--- config.mk ---
export PLATFORM = ihp-sg13g2
export DESIGN_NAME = rr_mux_flat
export DESIGN_NICKNAME = d
export VERILOG_FILES = /design/src/rtl/rr_mux_if.sv /design/src/rtl/rr_mux.sv /design/src/flat_wrapper.sv
export SDC_FILE = /design/constraint.sdc
export NUM_CORES = 1
export LEC_CHECK = 0
export BUFFER_PORTS_ARGS = -buffer_cell sg13g2_buf_2
export CAP_MARGIN = 20
export CORE_AREA = 20 20 83 86
export DETAILED_ROUTE_END_ITERATION = 16
export DIE_AREA = 0 0 103 106
export PLACE_DENSITY = 0.72
export SLEW_MARGIN = 15
export SYNTH_ARGS = -nofsm -noshare
export SYNTH_HDL_FRONTEND = slang
export SYNTH_SLANG_ARGS = --single-unit
--- constraint.sdc ---
create_clock -name clk -period 1.64 [get_ports clk]
set_input_delay 0.246 -clock clk [delete_from_list [all_inputs] [get_ports clk]]
set_output_delay 0.246 -clock clk [all_outputs]
set_load 0.05 [all_outputs]
--- src/rtl/rr_mux_if.sv ---
// Handshake bundle for rr_mux: Chans producer ports in, one registered consumer port out.
interface rr_mux_if #(
    parameter int Width = 8,
    parameter int Chans = 4,
    parameter int SelW  = 2
);
    logic [Width*Chans-1:0] in_data;
    logic [Chans-1:0]       in_valid;
    logic [Chans-1:0]       in_ready;
    logic [Width-1:0]       out;
    logic                   out_valid;
    logic                   out_ready;
    logic [SelW-1:0]        out_sel;

    modport master (
        output in_data, in_valid, out_ready,
        input  in_ready, out, out_valid, out_sel
    );

    modport slave (
        input  in_data, in_valid, out_ready,
        output in_ready, out, out_valid, out_sel
    );
endinterface

--- src/rtl/rr_mux.sv ---
// N-channel round-robin mux with a registered, backpressured output.
// Optional backpressure counter port: define RR_MUX_STALL_CNT_EN.
module rr_mux #(
    parameter int Width = 8,
    parameter int Chans = 4,
    parameter int SelW  = 2
) (
    input  logic      clk,
    input  logic      rst_n,
    rr_mux_if.slave   bus
`ifdef RR_MUX_STALL_CNT_EN
    ,
    output logic [7:0] stall_cnt
`endif
);
    localparam logic [SelW:0]   ChansW = (SelW+1)'(Chans);
    localparam logic [SelW-1:0] LastCh = SelW'(Chans-1);

    logic [SelW-1:0]  ptr;
    logic [SelW-1:0]  win;
    logic [SelW-1:0]  sel_q;
    logic [SelW:0]    idx;
    logic             found;
    logic             load_en;
    logic             valid_q;
    logic [Width-1:0] data_q;
    logic [Chans-1:0] rdy;

    assign load_en = !valid_q || bus.out_ready;

    // Rotating search starting at ptr; one extra index bit absorbs the wrap
    // so a non-power-of-two Chans never aliases onto a missing channel.
    always_comb begin
        found = 1'b0;
        win   = '0;
        idx   = '0;
        for (int i = 0; i < Chans; i++) begin
            idx = {1'b0, ptr} + (SelW+1)'(i);
            if (idx >= ChansW) idx = idx - ChansW;
            if (!found && bus.in_valid[idx[SelW-1:0]]) begin
                found = 1'b1;
                win   = idx[SelW-1:0];
            end
        end
    end

    always_comb begin
        rdy = '0;
        if (found && load_en && rst_n) rdy[win] = 1'b1;
    end

    assign bus.in_ready  = rdy;
    assign bus.out       = data_q;
    assign bus.out_valid = valid_q;
    assign bus.out_sel   = sel_q;

    always_ff @(posedge clk or negedge rst_n) begin
        if (!rst_n) begin
            data_q  <= '0;
            sel_q   <= '0;
            valid_q <= 1'b0;
            ptr     <= '0;
        end else if (load_en) begin
            if (found) begin
                data_q  <= bus.in_data[Width*int'(win) +: Width];
                sel_q   <= win;
                valid_q <= 1'b1;
                ptr     <= (win == LastCh) ? '0 : win + 1'b1;
            end else begin
                valid_q <= 1'b0;
            end
        end
    end

`ifdef RR_MUX_STALL_CNT_EN
    always_ff @(posedge clk or negedge rst_n) begin
        if (!rst_n)
            stall_cnt <= '0;
        else if (valid_q && !bus.out_ready && stall_cnt != 8'hFF)
            stall_cnt <= stall_cnt + 8'd1;
    end
`endif
endmodule

--- src/flat_wrapper.sv ---
// flat-port wrapper written by rule: the top's interface ports become plain ports
module rr_mux_flat 
#(
    parameter int Width = 8,
    parameter int Chans = 4,
    parameter int SelW  = 2
)
  (clk, rst_n, bus_in_data, bus_in_valid, bus_out_ready, bus_in_ready, bus_out, bus_out_valid, bus_out_sel);
  rr_mux_if #(.Width(Width), .Chans(Chans), .SelW(SelW)) bus_i ();
  input  logic clk;
  input  logic rst_n;
  input wire logic [$bits(bus_i.in_data)-1:0] bus_in_data;
  input wire logic [$bits(bus_i.in_valid)-1:0] bus_in_valid;
  input wire logic [$bits(bus_i.out_ready)-1:0] bus_out_ready;
  output wire logic [$bits(bus_i.in_ready)-1:0] bus_in_ready;
  output wire logic [$bits(bus_i.out)-1:0] bus_out;
  output wire logic [$bits(bus_i.out_valid)-1:0] bus_out_valid;
  output wire logic [$bits(bus_i.out_sel)-1:0] bus_out_sel;
  assign bus_i.in_data = bus_in_data;
  assign bus_i.in_valid = bus_in_valid;
  assign bus_i.out_ready = bus_out_ready;
  assign bus_in_ready = bus_i.in_ready;
  assign bus_out = bus_i.out;
  assign bus_out_valid = bus_i.out_valid;
  assign bus_out_sel = bus_i.out_sel;
  rr_mux #(.Width(Width), .Chans(Chans), .SelW(SelW)) u_core (.clk(clk), .rst_n(rst_n), .bus(bus_i));
endmodule
# Word-level counts from Yosys, hierarchy flattened
# Cells that the tools add are included.
# op_classes
eq_ne,1
n_lt_le_gt_ge,10
reduce_logical,12
mux,25
add_sub_neg,8
n_shift,1
# op_table
op,n
$shiftx 32x6->8,1
$mux 2,9
$lt 2x3->1 const B,5
$mux 1,10
$ge 3x3->1 const B,3
$bmux 1 s2,4
$sub 2x1->2 const B,4
$add 2x2->3 const B,2
$logic_and 1x1->1,6
$logic_not 1->1,4
$mux 4,1
$add 2x1->3 const B,1
$ge 2x3->1 const B,1
$add 2x1->2 const B,1
$demux 1 s2,1
$eq 2x2->1 const B,1
$ge 2x1->1 const B,1
$reduce_and 2->1,1
$logic_or 1x1->1,1
# totals
in_bits,39
reg_bits,13
output_inout_bits,15

# Logic depth before layout (Yosys ltp)
# Gate-level depths: netlist of run 1.
# logic_depth
ltp_word,19
depth_mapped,7

# Worst setup path after synthesis of run 1
# No wires, ideal clock.
# synth_timing
kind,register -> output
start,register u_core.ptr[1]
end,output port bus_in_ready[0]
n_path_buf,0
setup_slack_ns,0.124
t_arrival_ns,1.270
stages_incl_launch_ff,5
required_ns,1.394
cell_sequence,dfrbpq_1 mux2_1 o21ai_1 nor2_1 nor3_1
# synth_between
elab_chain_len,19
word_cells_on_any_way,45
# synth_rtl
element,line,text
from (decl),rr_mux.sv:19,logic [SelW-1:0] ptr;
from (signal assigned),rr_mux.sv:68,ptr <= (win == LastCh) ? '0 : win + 1'b1;
branches (longest 18 deep; another with $add 2x1->3),--,
$mux 4 *,rr_mux.sv:49,if (found && load_en && rst_n) rdy[win] = 1'b1;
to (decl),flat_wrapper.sv:15,output wire logic [$bits(bus_i.in_ready)-1:0] bus_in_ready;
# Mark *: on every way between the ends. The select of a mux whose other input is x is not followed.

# Worst setup path after layout of run 1
# layout_timing
start,register u_core.ptr[1]
end,output port bus_in_ready[3]
# Same word-level chain as after synthesis.

==> summary.txt, run 1 <==
Status
  – Status: complete, no violations

Clock network
  – CTS max path bufs: 2
  – TritonCTS buffer count: 3
  – Root Driver: buf_2
  – Hold_buf cts: 0
  – CTS tree: done
  – Clk sinks: 13
  – Reg clk slew, reported paths: 70 ps
  – Worst skew pair latency: 170 ps
  – Post-CTS Repair Setup Buffers: 0
  – Post-CTS Resized: 0
  – Number of H-tree levels: 1

Synth
  – Sequential fraction of the synthesis area: 0.377
  – Distinct cells, synth: 29
  – Mapped Cells: 112
  – Synth Register Bits: 13
  – Net Count, Synth: 151
  – Syn Area/Cell: 15.1 um^2
  – Mapped Area: 1690 um^2
  – Synthesis Warnings: 1

Die
  – Height of the die: 106 um
  – Chip Width: 103 um
  – Die ar.: 10900 um^2
  – Initial Util: 0.447
  – Core area: 3770 um^2
  – # Taps: 0
  – IO Count: 54
  – Row cnt: 16

GRT
  – Largest net degree at the start of global routing: 9
  – Global-route usage over all layers: 0.0555
  – Grt total ovfl: 0
  – First-pass GRT wire length: 6.51 mm
  – Number of global-route vias before repair: 1027
  – Initial antenna violation count: 0

Placement
  – Post-DP HPWL: 3.79 mm
  – PortBufs: 53
  – Routability congestion estimate: 0.532

Critical path
  – Cell family with most CP delay: simple AND/OR/NAND/NOR gates
  – Required time of the critical path: 1390 ps
  – Crit path kind: reg -> out
  – CP Max Fanout: 7
  – Most used cell along the critical path: or2_2
  – Crit-path cells: mux2_1 > o21ai_1 > or2_2 > or2_2 > nor2_1 > buf_2
  – R2r setup slk: 270 ps
  – Worst Path Arrival: 1270 ps
  – Crit-path slowest cell: dfrbpq_1
  – CP Buf/Inv Count: 1
  – Setup crit start kind: flop
  – Crit end category: output port
  – Worst path max stage delay: 250 ps

Route
  – Detailed-route DRC error count: 0
  – DR pass1 iterations: 4
  – Final wirelength: 4.38 mm
  – Antenna Nets Post-Route: 0
  – Wirelength per Cell: 25.6 um
  – DR iter-0 viols: 77
  – Total vias in the final route: 978
  – Routed vias/inst: 5.72

Final layout
  – Finished Core Util: 0.570
  – Share of cells above drive strength 1: 0.380
  – Synth-to-Final Area Change: 27.4%
  – ANT cells: 0
  – Fin nets: 211
  – Fillers: 229

Timing
  – Slew headroom: 0.838
  – Setup TNS: 0 ps
  – Final Hold Fails: 0
  – Fin crit period: 1520 ps
  – Max Clock Freq: 0.660 GHz
  – Final setup vio count: 0
  – Tightest Pin Transition: 407 ps
  – Final Slew Violations: 0
  – Clock Skews: 0.305 ps
  – Final worst-path cycle share: 0.924
  – Max-fanout violation count: 0
  – RSZ-0062 raised after global routing: no

Power and ir drop
  – Pleak: 0.111 uW
  – VDD IR max: 7590 uV
  – Pwr Density: 595 nW/um^2

Min path
  – Worst Hold Class: in -> reg

Flow run
  – Max Cap Viol: 0
-- power by group --
group | switching [uW] | internal, uW
registers | 46.8 | 561
logic | 367 | 203
clock network | 63.5 | 38.6
-- worst reg2reg max path: stages, from the launching register on --
cell      delay, ps
dfrbpq_1        270
mux2_1          210
o21ai_1         140
or2_2           170
buf_1           170
a22oi_1         130
a221oi_1        150
-- stage by stage --
stage / std cells / setup slack [ps] / power [uW] / hold slack, ps / area [um^2]
floorplan: 112 / 124 / 1050 / 312 / 1690
global placement: 167 / 295 / 1170 / 271 / 2120
detailed placement: 167 / 240 / 1190 / 276 / 2120
CTS: 171 / 96.6 / 1280 / 237 / 2150
global route: 171 / 17.9 / 1350 / 231 / 2150
finish: 171 / 125 / 1280 / 242 / 2150
-- placed cells by master (no fill, tap or decap) --
cell,synthesis,final
nor2b_1,14,14
nand3_1,1,1
nor4_1,1,1
nor2_1,7,7
nand3b_1,3,3
a21oi_2,1,1
or2_2,2,3
buf_2,3,56
nor3_2,1,1
inv_1,11,12
and3_1,2,2
nor3_1,2,2
a22oi_1,6,6
a21oi_1,4,4
nand2_2,2,2
buf_1,1,9
or3_2,2,2
a21o_1,1,1
nand2_1,3,3
or2_1,4,3
nand2b_1,3,3
mux2_1,1,1
xnor2_1,1,1
o21ai_1,6,6
dfrbpq_1,13,13
a221oi_1,14,14
-- path summary, 6_finish.rpt --
check	startpoint	to	cells past startpoint
setup / recovery	u_core.ptr[1]	bus_in_ready[3]	6
hold / removal	bus_in_data[1]	u_core.bus.out[1]	3
setup reg to reg	u_core.ptr[1]	u_core.bus.out[2]	6
hold reg to reg	u_core.bus.out_sel[0]	u_core.bus.out_sel[0]	2
max in group asynchronous	rst_n	u_core.bus.out_sel[1]	2
min in group asynchronous	rst_n	u_core.bus.out[5]	1
-- final cells by class --
type / instances / area, um^2 / area share
Clock inverter: 1 / 5.44 / 0.00253
Timing Repair Buffer: 62 / 546 / 0.254
Sequential cell: 13 / 637 / 0.296
Clock buffer: 3 / 27.2 / 0.0127
Inverter: 11 / 59.9 / 0.0278
Multi-Input combinational cell: 81 / 875 / 0.407
-- sequential cells by signal, summed over array words and instances, names as in the netlist --
name and cells:
u_core.bus.out_sel 2, u_core.ptr 2, u_core.bus.out_valid 1, u_core.bus.out 8
-- Yosys cell counts --
master / number / share of area
nand3_1: 1 / 0.0054
a21o_1: 1 / 0.0075
nand2_1: 3 / 0.013
or2_1: 4 / 0.022
a21oi_2: 1 / 0.0086
nand3b_1: 3 / 0.023
nor3_1: 2 / 0.011
dfrbpq_1: 13 / 0.38
nor2b_1: 14 / 0.075
o21ai_1: 6 / 0.032
nand2_2: 2 / 0.013
or2_2: 2 / 0.013
buf_16: 1 / 0.027
nor4_1: 1 / 0.0065
inv_1: 11 / 0.035
buf_4: 1 / 0.0086
a21oi_1: 4 / 0.022
a22oi_1: 6 / 0.039
buf_2: 3 / 0.016
mux2_1: 1 / 0.011
buf_1: 1 / 0.0043
xnor2_1: 1 / 0.0086
a221oi_1: 14 / 0.12
or3_2: 2 / 0.017
and3_1: 2 / 0.015
buf_8: 1 / 0.014
nor2_1: 7 / 0.030
nor3_2: 1 / 0.0097
nand2b_1: 3 / 0.016
-- cell families (layout without fill, tap and decap cells) --
group           Yosys count  count (layout)  share of synthesized area
compound gates           32              32                      0.229
xor+xnor                  1               1                    0.00860
buf+inv                  18              77                      0.105
flops                    13              13                      0.377
mux                       1               1                     0.0108
simple gates             47              47                      0.269
-- routing by layer --
layer | routed length [um] | GRT usage | vias to the layer above
Metal1 | - | - | 528
Metal2 | 2530 | 0.150 | 438
Metal3 | 1800 | 0.0823 | 12
Metal4 | 42 | 0 | 0
Metal5 | 0 | 0 | -
Power figures use the tool's default switching activity.
==> inputs of run 2 (changes only) <==
- CTS_BUF_LIST: default -> sg13g2_buf_8
- GPL_TIMING_DRIVEN: default -> 0
- SETUP_SLACK_MARGIN: default -> 0.5
==> run 2 against run 1 <==
Highest routed layer unchanged. First-iteration DRC count down 26%. Largest cell class is now non-clock buffers. Clock skew about the same. Count of clock-buffer cells in the layout unchanged.
==> summary.txt, run 2 (synthesis gave the netlist of run 1 again) <==
Critical path
  – WP depth: 9 (was 6)
  – Worst path max stage delay: 200 ps (was 250 ps)
  – CP Max Fanout: 3 (was 7)
  – Critical Path Sink: bus_in_ready[1] (was bus_in_ready[3])
  – RR Startpoint: u_core.ptr[1] (unchanged)
  – Setup crit start kind: flop (unchanged)
  – R2r setup slk: 250 ps (was 270 ps)
  – Cell family with most CP delay: simple AND/OR/NAND/NOR gates (unchanged)
  – Required time of the critical path: 1390 ps (about the same)
  – RR Endpoint: u_core.bus.out[3] (was u_core.bus.out[2])
  – CP Buf/Inv Count: 4 (was 1)
  – Setup crit start: u_core.ptr[1] (unchanged)
  – Crit-path slowest cell: dfrbpq_2 (was dfrbpq_1)
  – Crit end category: output port (unchanged)
  – Reg2Reg Depth: 10 (was 6)
  – Crit-path cells: mux2_1 > o21ai_1 > or2_1 > buf_8 > buf_16 > buf_16 > or2_2 > nor2_2 > buf_8 (was mux2_1 > o21ai_1 > or2_2 > or2_2 > nor2_1 > buf_2)
  – Worst Path Arrival: 1240 ps (was 1270 ps)
  – Crit path kind: reg -> out (unchanged)

Final layout
  – ANT cells: 0 (unchanged)
  – Most common cell after layout, fill and taps aside: buf_2 (unchanged)
  – Fin nets: 233 (was 211)
  – Synth-to-Final Area Change: 58.9% (was 27.4%)
  – Max reg flops: 8 (unchanged)
  – Share of cells above drive strength 1: 0.482 (was 0.380)
  – Commonest non-fill, non-tap cells in the layout: buf_2, nor2b_1, a221oi_1, inv_1, buf_1 (was buf_2, nor2b_1, a221oi_1, dfrbpq_1, inv_1)

Power and ir drop
  – Pwr Density: 612 nW/um^2 (was 595 nW/um^2)
  – Pleak: 0.0895 uW (was 0.111 uW)
  – Pint: 1100 uW (was 803 uW)
  – Clock group share of total power: 0.127 (was 0.080)
  – VDD IR max: 7590 uV (about the same)
  – Psw: 547 uW (was 477 uW)
  – Comb pwr share: 0.500 (was 0.445)
  – Sw Ratio: 0.333 (was 0.373)
  – Reg power frac: 0.373 (was 0.475)

Timing
  – Setup TNS: 0 ps (unchanged)
  – Final Hold Fails: 0 (unchanged)
  – Fin crit period: 1490 ps (was 1520 ps)
  – Max Clock Freq: 0.671 GHz (was 0.660 GHz)
  – Final Slew Violations: 0 (unchanged)
  – Slew headroom: 0.915 (was 0.838)
  – WHS: 289 ps (was 242 ps)
  – Clock Skews: 0.733 ps (was 0.305 ps)
  – Max-fanout violation count: 0 (unchanged)
  – Final setup vio count: 0 (unchanged)
  – RSZ-0062 raised after global routing: yes (was no)
  – Final worst-path cycle share: 0.909 (was 0.924)
  – Tightest Pin Transition: 214 ps (was 407 ps)

Die
  – Row cnt: 16 (unchanged)
  – # Taps: 0 (unchanged)
  – Core area: 3770 um^2 (unchanged)
  – IO Count: 54 (unchanged)
  – Chip Width: 103 um (unchanged)
  – Die ar.: 10900 um^2 (unchanged)
  – Height of the die: 106 um (unchanged)
  – Initial Util: 0.447 (unchanged)

Min path
  – Worst Hold Class: reg -> reg (was in -> reg)

Route
  – Final wirelength: 4.89 mm (was 4.38 mm)
  – DR pass1 iterations: 4 (unchanged)
  – Total vias in the final route: 1122 (was 978)
  – DR iter-0 viols: 57 (was 77)
  – Antenna Nets Post-Route: 0 (unchanged)
  – Routed vias/inst: 5.81 (was 5.72)
  – Detailed-route DRC error count: 0 (unchanged)
  – Wirelength per Cell: 25.3 um (was 25.6 um)

Clock network
  – CTS max path bufs: 2 (unchanged)
  – Worst skew pair latency: 130 ps (was 170 ps)
  – Number of H-tree levels: 1 (unchanged)
  – CTS tree: done (unchanged)
  – Reg clk slew, reported paths: 30 ps (was 70 ps)
  – Clk sinks: 13 (unchanged)
  – Root Driver: buf_8 (was buf_2)
  – TritonCTS buffer count: 3 (unchanged)

GRT
  – First-pass GRT wire length: 7.37 mm (was 6.51 mm)
  – Number of global-route vias before repair: 1177 (was 1027)
  – Global-route usage over all layers: 0.0609 (was 0.0555)
  – Largest net degree at the start of global routing: 9 (unchanged)
  – Grt total ovfl: 0 (unchanged)
  – Initial antenna violation count: 0 (unchanged)

Placement
  – Routability congestion estimate: 0.530 (was 0.532)
  – PortBufs: 53 (unchanged)
  – Post-DP HPWL: 3.92 mm (was 3.79 mm)

Status
  – Status: complete, no violations (unchanged)

Flow run
  – Max Cap Viol: 0 (unchanged)
## run 2: worst min-delay path by stage
stage	depth (start not counted)	from	to
detailed placement	2	u_core.bus.out_sel[0]	u_core.bus.out_sel[0]
global placement	2	u_core.bus.out_sel[0]	u_core.bus.out_sel[0]
finish	2	u_core.bus.out_sel[0]	u_core.bus.out_sel[0]
CTS	2	u_core.bus.out_sel[0]	u_core.bus.out_sel[0]
global route	3	bus_in_data[6]	u_core.bus.out[6]
floorplan	2	u_core.ptr[1]	u_core.ptr[1]
## run 2: worst register-to-register path: stages (launching register included)
cell and delay, ps:
dfrbpq_2 210, mux2_1 180, o21ai_1 120, or2_1 120, buf_8 80, buf_16 60, buf_16 60, buf_1 110
buf_16 100, a221oi_1 80, a221oi_1 110
## run 2: repair_timing
action | in CTS | in global routing
gates resized for setup | 21 | 17
hold endpoints to repair | 0 | 0
pin swaps | 4 | 11
hold buffers | 0 | 0
endpoints found under the setup margin | 15 | 15
cloned | 0 | 0
setup buffers | 10 | 6
## run 2: final cells by class
| class | instances | area (um^2) |
|---|---|---|
| fillers | 196 | 1090 |
| multi-input cells | 81 | 918 |
| repair buffers | 77 | 867 |
| flip-flops and latches | 13 | 640 |
| plain buffers | 7 | 120 |
| clock buffers | 3 | 70.8 |
| inverters | 11 | 59.9 |
| clock inverters | 1 | 5.44 |
## run 2: stage by stage
stage	instances	setup slack (ps)	util	area (um^2)	power, uW
after floorplan	112	304	-	1710	1060
after global placement	165	154	0.581	2190	1220
after detailed placement	173	-122	0.596	2250	1250
after CTS	187	153	0.673	2540	1560
after global routing	193	91.4	0.711	2680	1720
final	193	149	0.711	2680	1640
## run 2: power by group through the flow
| stage | logic (uW) | clock network (uW) | registers (uW) |
|---|---|---|---|
| 3_3_place_gp | 607 | 0 | 615 |
| 3_5_place_dp | 631 | 0 | 618 |
| 4_1_cts | 739 | 210 | 615 |
| 2_1_floorplan | 299 | 0 | 758 |
| 5_1_grt | 872 | 221 | 627 |
| 6_report | 821 | 209 | 613 |
## run 2: routing by layer
metal	wire length [um]	track usage
Metal5	0	0
Metal4	74	0
Metal3	2020	0.0859
Metal2	2800	0.171
==> inputs of run 3 (changes only) <==
- PLACE_DENSITY: 0.72 -> default
- PLACE_DENSITY_LB_ADDON: default -> 0.08
==> run 3 against run 2 <==
Highest routed layer unchanged. Clock power up 5%. Core utilization decreased by 1.0 points. Die area did not move. Global-route usage is 0.42 points higher. First-iteration DRC count increased by 33%. Routed wire length rose by 3.3%. Combinational power is 5.5% lower. Critical endpoint is now bus_in_ready[3].
==> summary.txt, run 3 (synthesis gave the netlist of run 1 again) <==
Route
  – Detailed-route DRC error count: 0 (unchanged)
  – DR iter-0 viols: 76 (was 57)
  – Final wirelength: 5.05 mm (was 4.89 mm)
  – Routed vias/inst: 5.59 (was 5.81)
  – Total vias in the final route: 1107 (was 1122)
  – Wirelength per Cell: 25.5 um (was 25.3 um)
  – DR pass1 iterations: 4 (unchanged)
  – Antenna Nets Post-Route: 0 (unchanged)

Critical path
  – Crit end category: output port (unchanged)
  – Crit-path cells: nand2b_1 > a21oi_2 > buf_8 > or2_1 > buf_8 > buf_16 > or2_2 > nor2_2 > buf_8 (was mux2_1 > o21ai_1 > or2_1 > buf_8 > buf_16 > buf_16 > or2_2 > nor2_2 > buf_8)
  – Setup crit start kind: flop (unchanged)
  – R2r setup slk: 360 ps (was 250 ps)
  – Most used cell along the critical path: buf_8
  – RR Endpoint: u_core.bus.out[4] (was u_core.bus.out[3])
  – RR Startpoint: u_core.ptr[1] (unchanged)
  – Worst Path Arrival: 1150 ps (was 1240 ps)
  – CP Max Fanout: 4 (was 3)
  – Crit path kind: reg -> out (unchanged)
  – Crit-path slowest cell: dfrbpq_2 (unchanged)
  – Setup crit start: u_core.ptr[1] (unchanged)
  – Worst path max stage delay: 200 ps (about the same)
  – Required time of the critical path: 1390 ps (about the same)
  – Reg2Reg Depth: 8 (was 10)
  – Critical Path Sink: bus_in_ready[3] (was bus_in_ready[1])

Status
  – Status: complete, no violations (unchanged)

Flow run
  – Max Cap Viol: 0 (unchanged)

Clock network
  – CTS max path bufs: 2 (unchanged)
  – Number of H-tree levels: 1 (unchanged)
  – Clk sinks: 13 (unchanged)
  – Reg clk slew, reported paths: 30 ps (about the same)
  – CTS tree: done (unchanged)
  – Hold_buf cts: 0 (unchanged)
  – Root Driver: buf_8 (unchanged)
  – TritonCTS buffer count: 3 (unchanged)
  – Worst skew pair latency: 130 ps (about the same)

Die
  – Core area: 3770 um^2 (unchanged)
  – Die ar.: 10900 um^2 (unchanged)
  – Row cnt: 16 (unchanged)
  – Height of the die: 106 um (unchanged)
  – IO Count: 54 (unchanged)
  – Initial Util: 0.447 (unchanged)
  – Chip Width: 103 um (unchanged)
  – # Taps: 0 (unchanged)

Final layout
  – Most common cell after layout, fill and taps aside: buf_2 (unchanged)
  – Commonest non-fill, non-tap cells in the layout: buf_2, buf_1, nor2b_1, a221oi_1, inv_1 (was buf_2, nor2b_1, a221oi_1, inv_1, buf_1)
  – Sequential Area: 640 um^2 (unchanged)
  – Fillers: 186 (was 196)
  – Max reg flops: 8 (unchanged)
  – Fin nets: 238 (was 233)
  – Share of cells above drive strength 1: 0.470 (was 0.482)
  – ANT cells: 0 (unchanged)
  – Multi-input logic area: 918 um^2 (unchanged)
  – Synth-to-Final Area Change: 56.7% (was 58.9%)

Timing
  – WHS: 282 ps (was 289 ps)
  – Final setup vio count: 0 (unchanged)
  – Tightest Pin Transition: 261 ps (was 214 ps)
  – Fin crit period: 1400 ps (was 1490 ps)
  – Clock Skews: 2.12 ps (was 0.733 ps)
  – Final Hold Fails: 0 (unchanged)
  – Max-fanout violation count: 0 (unchanged)
  – Slew headroom: 0.896 (was 0.915)
  – Final worst-path cycle share: 0.854 (was 0.909)
  – RSZ-0062 raised after global routing: yes (unchanged)
  – Final Slew Violations: 0 (unchanged)
  – Max Clock Freq: 0.714 GHz (was 0.671 GHz)
  – Setup TNS: 0 ps (unchanged)

Power and ir drop
  – Pwr Density: 607 nW/um^2 (was 612 nW/um^2)
  – Pleak: 0.0933 uW (was 0.0895 uW)
  – VDD IR max: 6000 uV (was 7590 uV)
  – Overall power: 1600 uW (was 1640 uW)

Placement
  – PortBufs: 53 (unchanged)
  – Post-DP HPWL: 3.95 mm (was 3.92 mm)
  – Routability congestion estimate: 0.595 (was 0.530)

Min path
  – Worst Hold Class: reg -> reg (unchanged)
  – Launch point of the worst hold path: u_core.bus.out_sel[0] (unchanged)

GRT
  – Grt total ovfl: 0 (unchanged)
  – Largest net degree at the start of global routing: 9 (unchanged)
  – Initial antenna violation count: 0 (unchanged)
  – First-pass GRT wire length: 7.78 mm (was 7.37 mm)
  – Number of global-route vias before repair: 1218 (was 1177)
  – Global-route usage over all layers: 0.0651 (was 0.0609)
==> run 3: changes by cell type in the layout (fill, tap and decap cells not counted), sizes merged <==
cell / previous run / this run
buf: 87 / 92
==> run 3: where the power goes <==
group          switching [uW]  internal [uW]  total [uW]
clock                    82.3            137         219
combinational             429            347         776
sequential               40.4            569         609
==> run 3: how the worst min path moves through the flow <==
stage	slack (ps)	endpoint	cells after the start
global placement	270	u_core.bus.out_sel[0]	2
detailed placement	280	u_core.bus.out_sel[0]	2
finish	280	u_core.bus.out_sel[0]	2
CTS	280	u_core.bus.out[6]	3
floorplan	300	u_core.ptr[1]	2
global route	290	u_core.bus.out[1]	3
==> run 3: area by class of cell <==
cell class / instances / area share
Clock inverter: 1 / 0.00206
Inverter: 11 / 0.0226
Sequential cell: 13 / 0.242
Timing Repair Buffer: 82 / 0.312
Buffer: 7 / 0.0474
Multi-Input combinational cell: 81 / 0.347
Clock buffer: 3 / 0.0268
==> run 3: what timing repair did <==
action / 4_1_cts / 5_1_grt
resized for setup: 28 / 6
setup buffers: 15 / 6
gates cloned: 0 / 0
endpoints found under the setup margin: 15 / 14
pin swaps: 9 / 8
==> run 3: worst max-delay path, delay by kind of cell (launching register included) <==
family	cells	cell delay [ps]
flip-flops	1	200
AO/OA/AOI/OAI	1	80
buffers and inverters	4	350
AND/OR/NAND/NOR	4	410
==> run 3: layer usage <==
layer / vias to the layer above / GRT usage / routed length [um]
Metal1: 587 / - / -
Metal2: 481 / 0.159 / 2590
Metal3: 39 / 0.107 / 2300
Metal4: 0 / 0.00276 / 161
Metal5: - / 0 / 0
==> run 3: stage by stage <==
| stage | instances | worst slack, ps | utilization | instance area [um^2] |
|---|---|---|---|---|
| floorplan | 112 | 304 | - | 1710 |
| global placement | 165 | 115 | 0.581 | 2190 |
| detailed placement | 173 | 54.5 | 0.596 | 2250 |
| CTS | 192 | 248 | 0.678 | 2560 |
| global route | 198 | 185 | 0.700 | 2640 |
| finish | 198 | 239 | 0.700 | 2640 |
